## src/rtl/dmem_port_arbiter_pkg.sv

```systemverilog
// Shared types and widths for the data-memory port arbiter.
package dmem_arb_pkg;

    localparam int LAT_W  = 4;
    localparam int WAIT_W = 8;

    typedef enum logic {
        ARB_IDLE = 1'b0,
        ARB_WAIT = 1'b1
    } arb_state_e;

    typedef enum logic {
        REQ_CPU = 1'b0,
        REQ_DBG = 1'b1
    } req_id_e;

    typedef struct packed {
        logic        we;
        logic [31:0] addr;
        logic [31:0] wdata;
        logic [3:0]  be;
    } mem_req_t;

    // Forces every memory field to zero whenever no access is being issued.
    function automatic mem_req_t mask_req(input mem_req_t req, input logic en);
        mem_req_t res;
        if (en) begin
            res = req;
        end else begin
            res = '0;
        end
        return res;
    endfunction

endpackage

```

## src/rtl/dmem_port_arbiter_age_ctr.sv

```systemverilog
// Saturating DBG starvation counter: clears on a DBG grant, counts lost cycles.
module dmem_arb_age_ctr
    import dmem_arb_pkg::*;
#(
    parameter int MAX_WAIT = 8
) (
    input  logic clk_i,
    input  logic rst_i,
    input  logic inc_i,
    input  logic clr_i,
    output logic at_limit_o
);

    localparam logic [WAIT_W-1:0] LIMIT = WAIT_W'(MAX_WAIT);

    logic [WAIT_W-1:0] cnt_q;
    logic [WAIT_W-1:0] cnt_d;

    // Next count: clear wins over increment; increment stops at the limit.
    always_comb begin
        cnt_d = cnt_q;
        if (clr_i) begin
            cnt_d = '0;
        end else if (inc_i && (cnt_q != LIMIT)) begin
            cnt_d = cnt_q + WAIT_W'(1);
        end else begin
            cnt_d = cnt_q;
        end
    end

    // Count register with synchronous reset.
    always_ff @(posedge clk_i) begin
        if (rst_i) begin
            cnt_q <= '0;
        end else begin
            cnt_q <= cnt_d;
        end
    end

    assign at_limit_o = (cnt_q == LIMIT);

endmodule

```

## src/rtl/dmem_port_arbiter.sv

```systemverilog
// Arbitrates the single data-memory port between the MEM stage (CPU) and the
// debug loader (DBG); sequences issue, fixed read latency and response.
module dmem_port_arbiter
    import dmem_arb_pkg::*;
#(
    parameter int MEM_LAT  = 1,
    parameter int MAX_WAIT = 8
) (
    input  logic        clk_i,
    input  logic        rst_i,
    input  logic        cpu_req_i,
    input  logic        cpu_we_i,
    input  logic [31:0] cpu_addr_i,
    input  logic [31:0] cpu_wdata_i,
    input  logic [3:0]  cpu_be_i,
    output logic        cpu_gnt_o,
    output logic        cpu_rvalid_o,
    output logic        cpu_adv_o,
    input  logic        dbg_req_i,
    input  logic        dbg_we_i,
    input  logic [31:0] dbg_addr_i,
    input  logic [31:0] dbg_wdata_i,
    input  logic [3:0]  dbg_be_i,
    output logic        dbg_gnt_o,
    output logic        dbg_rvalid_o,
    output logic [31:0] rdata_o,
    output logic        mem_en_o,
    output logic        mem_we_o,
    output logic [31:0] mem_addr_o,
    output logic [31:0] mem_wdata_o,
    output logic [3:0]  mem_be_o,
    input  logic [31:0] mem_rdata_i
);

    arb_state_e        state_q, state_d;
    logic [LAT_W-1:0]  lat_cnt_q, lat_cnt_d;
    req_id_e           owner_q, owner_d;

    mem_req_t cpu_fields_s, dbg_fields_s, win_fields_s;
    logic     issue_s, win_dbg_s, cpu_rv_s, dbg_rv_s, dbg_limit_s, en_s;

    assign cpu_fields_s = {cpu_we_i, cpu_addr_i, cpu_wdata_i, cpu_be_i};
    assign dbg_fields_s = {dbg_we_i, dbg_addr_i, dbg_wdata_i, dbg_be_i};

    // Next-state, arbitration and response decode.
    always_comb begin
        state_d   = state_q;
        lat_cnt_d = lat_cnt_q;
        owner_d   = owner_q;
        issue_s   = 1'b0;
        win_dbg_s = 1'b0;
        cpu_rv_s  = 1'b0;
        dbg_rv_s  = 1'b0;
        case (state_q)
            ARB_IDLE: begin
                if (cpu_req_i || dbg_req_i) begin
                    issue_s   = 1'b1;
                    win_dbg_s = dbg_req_i && (!cpu_req_i || dbg_limit_s);
                    if (!(win_dbg_s ? dbg_we_i : cpu_we_i)) begin
                        state_d   = ARB_WAIT;
                        lat_cnt_d = LAT_W'(MEM_LAT - 1);
                        owner_d   = win_dbg_s ? REQ_DBG : REQ_CPU;
                    end else begin
                        state_d = ARB_IDLE;
                    end
                end else begin
                    state_d = ARB_IDLE;
                end
            end
            ARB_WAIT: begin
                if (lat_cnt_q == '0) begin
                    cpu_rv_s = (owner_q == REQ_CPU);
                    dbg_rv_s = (owner_q == REQ_DBG);
                    state_d  = ARB_IDLE;
                end else begin
                    lat_cnt_d = lat_cnt_q - LAT_W'(1);
                end
            end
            default: begin
                state_d = ARB_IDLE;
            end
        endcase
    end

    // State, latency counter and load owner registers.
    always_ff @(posedge clk_i) begin
        if (rst_i) begin
            state_q   <= ARB_IDLE;
            lat_cnt_q <= '0;
            owner_q   <= REQ_CPU;
        end else begin
            state_q   <= state_d;
            lat_cnt_q <= lat_cnt_d;
            owner_q   <= owner_d;
        end
    end

    dmem_arb_age_ctr #(
        .MAX_WAIT (MAX_WAIT)
    ) u_age_ctr (
        .clk_i      (clk_i),
        .rst_i      (rst_i),
        .inc_i      (dbg_req_i & ~dbg_gnt_o),
        .clr_i      (dbg_gnt_o),
        .at_limit_o (dbg_limit_s)
    );

    // Reset gating keeps the port quiet even if a requester is already asserting.
    assign en_s         = issue_s & ~rst_i;
    assign win_fields_s = win_dbg_s ? dbg_fields_s : cpu_fields_s;
    assign {mem_we_o, mem_addr_o, mem_wdata_o, mem_be_o} = mask_req(win_fields_s, en_s);
    assign mem_en_o     = en_s;
    assign cpu_gnt_o    = en_s & ~win_dbg_s;
    assign dbg_gnt_o    = en_s & win_dbg_s;
    assign cpu_rvalid_o = cpu_rv_s & ~rst_i;
    assign dbg_rvalid_o = dbg_rv_s & ~rst_i;
    assign rdata_o      = mem_rdata_i;
    assign cpu_adv_o    = rst_i | ~cpu_req_i | (cpu_gnt_o & cpu_we_i) | cpu_rvalid_o;

endmodule
```

## config.mk

```make
export PLATFORM = asap7
export DESIGN_NAME = dmem_port_arbiter
export DESIGN_NICKNAME = d
export VERILOG_FILES = /design/src/rtl/dmem_port_arbiter_pkg.sv /design/src/rtl/dmem_port_arbiter_age_ctr.sv /design/src/rtl/dmem_port_arbiter.sv
export SDC_FILE = /design/constraint.sdc
export NUM_CORES = 1
export LEC_CHECK = 0
export ABC_AREA = 1
export BUFFER_PORTS_ARGS = -buffer_cell BUFx4_ASAP7_75t_R
export CAP_MARGIN = 20
export CORE_UTILIZATION = 43
export CORNER = TC
export CTS_CLUSTER_SIZE = 25
export DETAILED_ROUTE_END_ITERATION = 10
export PLACE_DENSITY = 0.92
export SYNTH_ARGS = -nofsm -noshare
export SYNTH_HDL_FRONTEND = slang
export SYNTH_SLANG_ARGS = --single-unit
```

## constraint.sdc

```tcl
# times in ps, capacitances in fF
create_clock -name clk_i -period 630 [get_ports clk_i]
set_input_delay 94.5 -clock clk_i [delete_from_list [all_inputs] [get_ports clk_i]]
set_output_delay 94.5 -clock clk_i [all_outputs]
set_load 2 [all_outputs]
```

==> results by group, run 1 <==
Outcome
  – Status: finished clean

Finish
  – Post-route cell area: 57.2 µm²
  – Share of cells above drive strength 1: 56.7%
  – Commonest cells after routing, fill and taps aside: 216 x BUFx4, 85 x INVx1, 85 x AOI21x1, 71 x OA21x2, 21 x NAND2x1
  – Area delta synth->final: 53.7%
  – Ant diodes: 0
  – Fin nets: 726
  – Utilization after layout: 67.5%
  – Commonest non-fill, non-tap cell in the layout: BUFx4

Yosys
  – Synth Register Bits: 14
  – Mean Syn Cell Area: 0.0972 µm²
  – Seq/Total Area, Yosys: 11.0%
  – Net count after synthesis: 557
  – Syn Std Cell Area: 37.2 µm²
  – Area contributors post-synth: AOI21x1 27%, OA21x2 19%, DFFHQNx1 11%
  – Post-Synthesis Cells: 383
  – YS warnings: 1
  – Dominant cell type by area after synthesis: AOI21x1
  – Post-synth cell types: 26
  – Share of the synthesized area in the top cell type: 26.6%

Placement
  – Post-DP HPWL: 1.01 mm
  – DP Area: 57.0 µm²
  – IO buf count: 216
  – Pre-CTS WS: 137 ps
  – GP Congestion: 0.567

STA
  – Final hold slack: 74.0 ps
  – RSZ-0062 raised after global routing: false
  – Final Hold Fails: 0
  – Final setup margin: 97.7 ps
  – Setup_tns: 0 ps
  – # setup viols final: 0
  – Tcrit/Tclk final: 84.5%
  – Minimum clock period: 532 ps
  – Final Max Tran Viols: 0
  – Max Fclk: 1.88 GHz
  – Worst-Margin Slew: 154 ps
  – Clock skew: 2.66 ps
  – Worst rel slew slack: 52.0%

Clock network
  – Bufs on Longest Clock Path: 2
  – CTS tree: done
  – Sink Count: 14
  – CTS clock-pin slew for the worst setup and hold paths: 25 ps
  – Cts-stage hold buffer count: 0
  – Worst-Skew Late Latency: 41 ps
  – H-tree depth: 1
  – CTS resizes: 0
  – Root Driver: BUFx2
  – Total CTS buffers: 3
  – Postcts setup bufs: 0

Worst setup path
  – Most used cell, CP: NAND2x2
  – Worst Path Required: 536 ps
  – Slowest stage delay, CP: 75 ps
  – Worst Path Arrival: 438 ps
  – Crit path max fanout: 54
  – Crit path buf inv count: 3
  – Crit. End Element: output port
  – Worst R2R End: u_age_ctr.cnt_q[2]
  – RR Startpoint: state_q
  – Worst path slowest cell: DFFHQNx1
  – Crit path cell chain: NAND2x2 -> NOR2x1 -> INVx2 -> OAI21x1 -> NAND2x2 -> NOR2x2 -> BUFx6f -> AOI21x1 -> OA21x2 -> BUFx4
  – R2R Setup Slk: 285 ps
  – Critical Path Source Type: flip-flop
  – Top delay family on crit path: simple AND/OR/NAND/NOR gates
  – Worst Reg2Reg Path Length in Cells: 8
  – Crit path kind: reg2out

Pwr
  – Leak: 0.0569 µW
  – Seq pwr share: 20.9%
  – Pwr Density: 2440 nW/µm²
  – P_sw: 51.9 µW
  – Comb power frac: 69.9%
  – Int Pwr: 87.4 µW
  – Switching Share: 37.2%
  – Power share of the clock group: 9.3%
  – Peak supply drop: 1.04 mV

Routing
  – 1st-iter DRT viols: 101
  – Vias: 3834
  – Drt drc: 0
  – Antenna Nets Post-Route: 0
  – DR WL/cell: 1.88 µm
  – Drt via density: 6.20
  – Routed WL: 1.16 mm
  – TritonRoute pass-1 iters: 3

Min path
  – Min-Delay Endpoint: lat_cnt_q[2]
  – Hold Crit Start: lat_cnt_q[2]
  – Worst hold stages: 3
  – Min-delay worst type: reg2reg

Global route
  – First-pass GRT wire length: 1.76 mm
  – Largest net degree at the start of global routing: 55
  – Gr usage total: 10.6%
  – Number of global-route vias before repair: 3711
  – Grt ovf: 0

Die
  – Die area: 128 µm²
  – I/O pin count: 281
  – Site Rows: 34
  – DIE HEIGHT: 11.3 µm
  – Die width: 11.3 µm
  – Core Area: 84.8 µm²
  – Initial Util: 43.9%

Flow run
  – Max-cap violations: 0
[sequential cells by signal, indices dropped and copies added (netlist names)]
signal / cells
state_q: 1
owner_q: 1
u_age_ctr.cnt_q: 8
lat_cnt_q: 4
[metrics by stage]
step                      std cells  power [µW]
final                           618         139
after global routing            618         144
after CTS                       618         140
after detailed placement        615         128
after global placement          615         126
after floorplan                 383        90.4
[power by group through the flow]
stage | Sequential, µW | Combinational, µW | Clock [µW]
after global routing | 29.2 | 101 | 13.8
after detailed placement | 30.2 | 97.5 | 0
after global placement | 30.2 | 96.3 | 0
final | 29.1 | 97.4 | 12.9
after CTS | 29.1 | 97.7 | 13.0
after floorplan | 30.1 | 60.3 | 0
[cell usage after synthesis (all sizes together)]
| cell | count |
|---|---|
| NAND2 | 23 |
| NOR3 | 3 |
| BUF | 55 |
| AO221 | 1 |
| NOR2 | 17 |
| AO21 | 1 |
| OR2 | 1 |
| AOI211 | 1 |
| OR3 | 1 |
| DFFHQN | 14 |
| INV | 90 |
| AOI21 | 85 |
| XNOR2 | 1 |
| AND3 | 5 |
| AND2 | 2 |
| XOR2 | 5 |
| OAI21 | 7 |
| OA21 | 71 |
[routing by layer]
layer	vias up	track usage, %	wire length [µm]	share of wire, %
M5	18	5.30	126	11
M2	1850	21.3	358	31
M3	277	20.7	501	43
M1	1516	-	-	-
M6	0	0.409	3	0.26
M4	173	4.37	170	15
M7	-	0	0	0
[cell families (layout without fill, tap and decap cells)]
logic type,Yosys count,count (layout),share of synthesized area [%]
xor gates and xnor gates,6,6,2.58
DFF,14,14,11.0
buffers and inverters,145,312,23.6
and+or+nand+nor,52,52,13.4
AOI/OAI and AO/OA,166,166,49.4
[worst max-delay path by stage]
stage / from / end / cells after the start
3_3_place_gp: dbg_req_i / mem_wdata_o[2] / 9
6_report: u_age_ctr.cnt_q[0] / mem_wdata_o[4] / 10
4_1_cts: u_age_ctr.cnt_q[0] / mem_wdata_o[30] / 10
5_1_grt: u_age_ctr.cnt_q[0] / mem_wdata_o[18] / 10
2_1_floorplan: u_age_ctr.cnt_q[0] / mem_addr_o[0] / 9
3_5_place_dp: dbg_req_i / mem_wdata_o[3] / 9
[cell type report]
class / instances / area [µm²]
Tap cell: 68 / 1.98
Multi-Input combinational cell: 224 / 24.4
Clock buffer: 3 / 0.219
Fill cell: 454 / 27.5
Inverter: 90 / 4.04
Sequential cell: 14 / 4.08
Timing Repair Buffer: 219 / 22.5
[worst register-to-register path, delay by kind of cell (launching register included)]
| kind | cells | stage delay, ps |
|---|---|---|
| compound gates | 2 | 108 |
| buf+inv | 3 | 98 |
| flops | 1 | 77 |
| simple gates | 3 | 49 |
Note: power is estimated with default switching activity, not from simulation.
==> inputs of run 2 (changes only) <==
--- a/config.mk
+++ b/config.mk
@@ -8,11 +8,11 @@
 export ABC_AREA = 1
 export BUFFER_PORTS_ARGS = -buffer_cell BUFx4_ASAP7_75t_R
 export CAP_MARGIN = 20
-export CORE_UTILIZATION = 43
+export CORE_UTILIZATION = 36
 export CORNER = TC
 export CTS_CLUSTER_SIZE = 25
 export DETAILED_ROUTE_END_ITERATION = 10
-export PLACE_DENSITY = 0.92
+export PLACE_DENSITY = 0.82
 export SYNTH_ARGS = -nofsm -noshare
 export SYNTH_HDL_FRONTEND = slang
 export SYNTH_SLANG_ARGS = --single-unit
==> constraint.sdc (replaced) <==
# times in ps, capacitances in fF
create_clock -name clk_i -period 470 [get_ports clk_i]
set_input_delay 70.5 -clock clk_i [delete_from_list [all_inputs] [get_ports clk_i]]
set_output_delay 70.5 -clock clk_i [all_outputs]
set_load 2 [all_outputs]
==> run 2 against run 1 <==
Net effect:
- design area up 0.76%
- combinational power up 33%
- critical path depth unchanged
- via count fell by 1.9%
- worst setup slack lost 94 ps
- routed wire length is 1.5% lower
- first-iteration DRC count fell by 38%
- critical endpoint is now mem_wdata_o[24]
- final cell count is 1.5% higher
==> results by group, run 2 (synthesis results as in run 1) <==
Outcome
  – Status: finished clean

STA
  – Max Fclk: 2.15 GHz
  – Worst-Margin Slew: 169 ps
  – Final Max Tran Viols: 0
  – Minimum clock period: 466 ps
  – Worst rel slew slack: 47.1%
  – Setup_tns: 0 ps
  – Final Hold Fails: 0
  – RSZ-0062 raised after global routing: false
  – # setup viols final: 0
  – Clock skew: 3.06 ps
  – Tcrit/Tclk final: 99.2%
  – Final hold slack: 49.1 ps

Finish
  – Multi-input gate area: 24.4 µm²
  – Utilization after layout: 57.2%
  – Ant diodes: 0
  – Commonest non-fill, non-tap cell in the layout: BUFx4
  – Seq. cell area: 4.08 µm²
  – Biggest register: u_age_ctr.cnt_q
  – Share of cells above drive strength 1: 57.0%
  – Largest regs: u_age_ctr.cnt_q (8), lat_cnt_q (4)
  – Fin nets: 729
  – Max reg flops: 8
  – Fill cells: 569
  – Layout Cells excl Fill: 627
  – Area delta synth->final: 54.9%
  – Commonest cells after routing, fill and taps aside: 216 x BUFx4, 85 x INVx1, 85 x AOI21x1, 71 x OA21x2, 21 x NAND2x1

Routing
  – Antenna Nets Post-Route: 0
  – DR WL/cell: 1.82 µm
  – Vias: 3763
  – Drt drc: 0
  – Drt via density: 6.00
  – Routed WL: 1.14 mm
  – 1st-iter DRT viols: 63
  – TritonRoute pass-1 iters: 2

Worst setup path
  – Worst path slowest cell: DFFHQNx1
  – Crit. End Element: output port
  – Crit path kind: reg2out
  – Worst Path Required: 400 ps
  – Critical Path Start: u_age_ctr.cnt_q[0]
  – Crit path max fanout: 76
  – Crit path cell chain: NAND2x2 -> NOR2x1 -> INVx2 -> OAI21x1 -> NAND2x2 -> NOR2x2 -> BUFx6f -> AOI21x1 -> OA21x2 -> BUFx4
  – Worst R2R End: u_age_ctr.cnt_q[2]
  – Worst Path Arrival: 396 ps
  – RR Startpoint: state_q
  – Slowest stage delay, CP: 75 ps
  – Worst Reg2Reg Path Length in Cells: 9
  – Critical Path Source Type: flip-flop
  – Most used cell, CP: NAND2x2
  – Crit path buf inv count: 3
  – Top delay family on crit path: simple AND/OR/NAND/NOR gates
  – R2R Setup Slk: 124 ps

Die
  – Site Rows: 37
  – Initial Util: 36.9%
  – DIE HEIGHT: 12.2 µm
  – Die area: 148 µm²
  – Die width: 12.2 µm
  – Core Area: 101 µm²
  – I/O pin count: 281

Clock network
  – CTS resizes: 0
  – Postcts setup bufs: 0
  – Bufs on Longest Clock Path: 2
  – CTS tree: done
  – Cts-stage hold buffer count: 0
  – H-tree depth: 1
  – Sink Count: 14
  – Total CTS buffers: 3
  – CTS clock-pin slew for the worst setup and hold paths: 24 ps
  – Worst-Skew Late Latency: 43 ps
  – Root Driver: BUFx2

Min path
  – Worst hold stages: 2
  – Min-delay worst type: in2reg
  – Min-Delay Endpoint: lat_cnt_q[3]
  – Hold Crit Start: rst_i

Global route
  – Number of global-route vias before repair: 3597
  – Grt ovf: 0
  – Gr usage total: 9.05%
  – First-pass GRT wire length: 1.78 mm
  – Largest net degree at the start of global routing: 77

Placement
  – DP Cell Count: 624
  – GP Congestion: 0.537
  – IO buf count: 216
  – Post-DP HPWL: 989 µm

Flow run
  – Max-cap violations: 0

Pwr
  – Leak: 0.0573 µW
  – Pwr Density: 3240 nW/µm²
  – Peak supply drop: 0.898 mV
run 2: worst max-delay path by stage:
stage                      end  slack (ps)  cells after the start
5_1_grt          mem_addr_o[5]           2                     10
6_report       mem_wdata_o[24]           4                     10
3_3_place_gp     mem_addr_o[5]          81                     10
3_5_place_dp   mem_wdata_o[24]          76                     10
4_1_cts        mem_wdata_o[27]          25                     10
2_1_floorplan    mem_addr_o[0]         134                      9
run 2: where the power goes:
part | internal [µW] | leakage, µW | switching, µW | total (µW)
Sequential | 37.1 | 0.00310 | 1.86 | 38.9
Clock | 6.63 | 0.000205 | 11.3 | 17.9
Combinational | 73.3 | 0.0539 | 56.9 | 130
Total | 117 | 0.0573 | 70.0 | 187
run 2: metrics by stage:
| step | instance area, µm² | setup slack (ps) | power, µW |
|---|---|---|---|
| global route | 57.7 | 1.66 | 194 |
| finish | 57.7 | 3.81 | 187 |
| CTS | 57.7 | 25.2 | 188 |
| floorplan | 37.2 | 134 | 121 |
| detailed placement | 57.4 | 75.8 | 171 |
| global placement | 57.4 | 81.0 | 170 |
run 2: layer usage:
metal	routed length (µm)	up-vias	track usage, %
M2	384	1767	19.6
M7	0	-	0
M5	117	22	4.73
M3	484	290	16.8
M1	-	1522	-
M6	7	0	0.677
M4	148	162	3.13
run 2: worst reg2reg max path, stage delays in order (launching register included):
cell and delay, ps:
DFFHQNx1 77, INVx2 23, AO21x2 37, NOR2x2 17, INVx3 29, BUFx3 43
OA21x2 50, INVx3 26, NOR2x1 16, NOR3x1 15
run 2: area by class of cell:
| cell class | instances | area share (%) |
|---|---|---|
| multi-input cells | 224 | 42.3 |
| repair buffers | 222 | 39.5 |
| flip-flops and latches | 14 | 7.08 |
| inverters | 90 | 7.00 |
| well taps | 74 | 3.74 |
| clock buffers | 3 | 0.379 |
==> inputs of run 3 (changes only) <==
--- a/config.mk
+++ b/config.mk
@@ -8,11 +8,13 @@
 export ABC_AREA = 1
 export BUFFER_PORTS_ARGS = -buffer_cell BUFx4_ASAP7_75t_R
 export CAP_MARGIN = 20
-export CORE_UTILIZATION = 36
+export CORE_UTILIZATION = 31
 export CORNER = TC
 export CTS_CLUSTER_SIZE = 25
 export DETAILED_ROUTE_END_ITERATION = 10
-export PLACE_DENSITY = 0.82
+export PLACE_DENSITY = 0.8
 export SYNTH_ARGS = -nofsm -noshare
 export SYNTH_HDL_FRONTEND = slang
+export SYNTH_HIERARCHICAL = 1
+export SYNTH_MINIMUM_KEEP_SIZE = 0
 export SYNTH_SLANG_ARGS = --single-unit
==> run 3 against run 2 <==
Net effect:
- core utilization fell by 1.4 points
- first-iteration DRC count rose by 11%
- largest cell class is now buffers
- sequential share of layout area rose by 1.4 points
- clock power rose by 2%
- worst hold slack got worse by 1.0 ps
- critical endpoint is now mem_wdata_o[29]
==> results by group, run 3 <==
Worst setup path
  – Crit path max fanout: 34
  – RR Startpoint: u_age_ctr/cnt_q[4]
  – Worst path slowest cell: AND3x2
  – Critical Path Start: u_age_ctr/cnt_q[4]
  – Crit. End Element: output port
  – Critical Path Source Type: flip-flop
  – Worst Path Arrival: 387 ps
  – Top delay family on crit path: simple AND/OR/NAND/NOR gates
  – Worst Path Required: 400 ps
  – Slowest stage delay, CP: 85 ps
  – Crit path kind: reg2out
  – Crit path cell chain: NAND2x2 -> NOR2x2 -> AND2x2 -> OAI21x1 -> AND3x2 -> AO22x2 -> BUFx4
  – Crit path buf inv count: 1

Routing
  – Drt drc: 0
  – M3 WL post-DR: 442 µm
  – Drt via density: 6.51
  – Vias: 3103
  – Antenna Nets Post-Route: 0
  – WL M4: 142 µm
  – TritonRoute pass-1 iters: 3
  – 1st-iter DRT viols: 70
  – Routed WL: 1.09 mm
  – DR WL/cell: 2.27 µm
  – M2 wire length: 391 µm

STA
  – Worst-Margin Slew: 118 ps
  – Max Fclk: 2.18 GHz
  – Tcrit/Tclk final: 97.4%
  – RSZ-0062 raised after global routing: false
  – Worst rel slew slack: 63.0%
  – Final Max Tran Viols: 0
  – Clock skew: 3.53 ps
  – Minimum clock period: 458 ps
  – Final Hold Fails: 0
  – Setup_tns: 0 ps
  – # setup viols final: 0

Placement
  – Post-DP HPWL: 918 µm
  – IO buf count: 216
  – GP Congestion: 0.545

Finish
  – Fill cells: 443
  – Multi-input gate area: 18.9 µm²
  – Seq. cell area: 4.08 µm²
  – Fin nets: 585
  – Largest regs: u_age_ctr/cnt_q (8), lat_cnt_q (4)
  – Commonest non-fill, non-tap cell in the layout: BUFx4
  – Commonest cells after routing, fill and taps aside: 216 x BUFx4, 59 x AO22x2, 18 x INVx1, 16 x AOI21x1, 14 x DFFHQNx1
  – Ant diodes: 0
  – Area delta synth->final: 73.5%
  – Biggest register: u_age_ctr/cnt_q
  – Max reg flops: 8
  – Share of cells above drive strength 1: 75.1%

Yosys
  – Most common cell in the netlist: AO22x2
  – YS warnings: 33
  – Area contributors post-synth: AO22x2 31%, DFFHQNx1 15%, BUFx2 10%
  – Dominant cell type by area after synthesis: AO22x2
  – Seq/Total Area, Yosys: 14.6%
  – Syn Std Cell Area: 27.9 µm²
  – Post-synth top cells: 59 x AO22x2, 40 x BUFx2, 18 x INVx1
  – Dominant synthesized flop cell: DFFHQNx1
  – Share of async-settable or async-resettable flops after synthesis: 0%
  – Post-synth cell types: 25
  – Net count after synthesis: 410
  – Synth Register Bits: 14
  – Mean Syn Cell Area: 0.118 µm²
  – Share of the synthesized area in the top cell type: 30.8%
  – Post-Synthesis Cells: 236

Pwr
  – Pwr Density: 3190 nW/µm²
  – P_sw: 49.2 µW
  – Seq pwr share: 24.9%
  – Pwr Total: 154 µW
  – Int Pwr: 105 µW
  – Comb power frac: 63.2%
  – Leak: 0.0508 µW
  – Peak supply drop: 1.17 mV
  – Power share of the clock group: 11.8%
  – Switching Share: 31.9%

Clock network
  – Bufs on Longest Clock Path: 2
  – H-tree depth: 1
  – Total CTS buffers: 3
  – CTS clock-pin slew for the worst setup and hold paths: 27 ps
  – Sink Count: 14
  – Root Driver: BUFx2
  – CTS resizes: 0
  – CTS tree: done
  – Worst-Skew Late Latency: 43 ps

Global route
  – Gr usage total: 9.60%
  – First-pass GRT wire length: 1.63 mm
  – Grt ovf: 0
  – Largest net degree at the start of global routing: 70
  – Number of global-route vias before repair: 2933

Flow run
  – Max-cap violations: 0

Die
  – Site Rows: 34
  – DIE HEIGHT: 11.5 µm
  – Initial Util: 32.2%
  – Core Area: 86.8 µm²
  – Die width: 11.5 µm
  – Die area: 132 µm²
  – I/O pin count: 281

Min path
  – Hold Crit Start: rst_i
  – Min-delay worst type: in2reg

Outcome
  – Status: finished clean
## run 3: final cells by class
type                    count  area share (%)
well taps                  68            4.10
clock buffers               3           0.452
inverters                  21            2.02
repair buffers            218            45.9
multi-input cells         153            39.1
flip-flops and latches     14            8.44
## run 3: timing repair
action                     4_1_cts  5_1_grt
setup buffers                    0        0
setup endpoints to repair        0       26
hold buffers                     0        0
## run 3: metal layers
layer | global-route usage, % | part of all wire [%] | vias up
M1 | - | - | 1168
M2 | 20.2 | 36 | 1502
M3 | 16.9 | 41 | 267
M4 | 5.14 | 13 | 146
M5 | 4.73 | 9.4 | 20
M6 | 0.716 | 0.55 | 0
M7 | 0 | 0 | -
## run 3: worst paths after layout
path,end,slack [ps],depth (start not counted)
max,mem_wdata_o[29],12,7
min,lat_cnt_q[2],48,2
max reg2reg,u_age_ctr/cnt_q[5],101,10
min reg2reg,lat_cnt_q[0],69,1
## run 3: power groups by stage
stage | Clock [µW] | Combinational (µW) | Sequential, µW
2_1_floorplan | 0 | 49.7 | 39.9
3_3_place_gp | 0 | 97.2 | 40.0
3_5_place_dp | 0 | 97.6 | 40.0
4_1_cts | 18.5 | 97.9 | 38.5
5_1_grt | 19.8 | 101 | 38.6
6_report | 18.3 | 97.7 | 38.5
## run 3: logic make-up (layout without fill, tap and decap cells)
group | after synthesis | after routing | share of synthesized area, %
flip-flops | 14 | 14 | 14.6
XOR/XNOR | 1 | 1 | 0.575
AO/OA/AOI/OAI | 103 | 103 | 48.9
AND/OR/NAND/NOR | 48 | 49 | 17.9
buffers and inverters | 70 | 242 | 17.9
## run 3: metrics by stage
| step | utilization, % | instances | instance area [µm²] | setup WS [ps] | hold WS, ps |
|---|---|---|---|---|---|
| 3_3_place_gp | 55.4 | 473 | 48.1 | 78.1 | 69.5 |
| 4_1_cts | 55.7 | 476 | 48.3 | 19.5 | 47.1 |
| 6_report | 55.8 | 477 | 48.4 | 12.3 | 48.0 |
| 3_5_place_dp | 55.4 | 473 | 48.1 | 74.1 | 69.4 |
| 5_1_grt | 55.8 | 477 | 48.4 | 0.708 | 45.6 |
| 2_1_floorplan | - | 236 | 27.9 | 128 | 67.1 |
## run 3: worst reg2reg max path: stages (launching register included)
cell and delay [ps]:
DFFHQNx1 79, NAND2x2 26, NOR2x2 16, AND2x2 27, OAI21x1 40, NOR2x2 25, BUFx3 45, NOR2x1 23
INVx1 32, AO21x2 38, NOR2x2 10
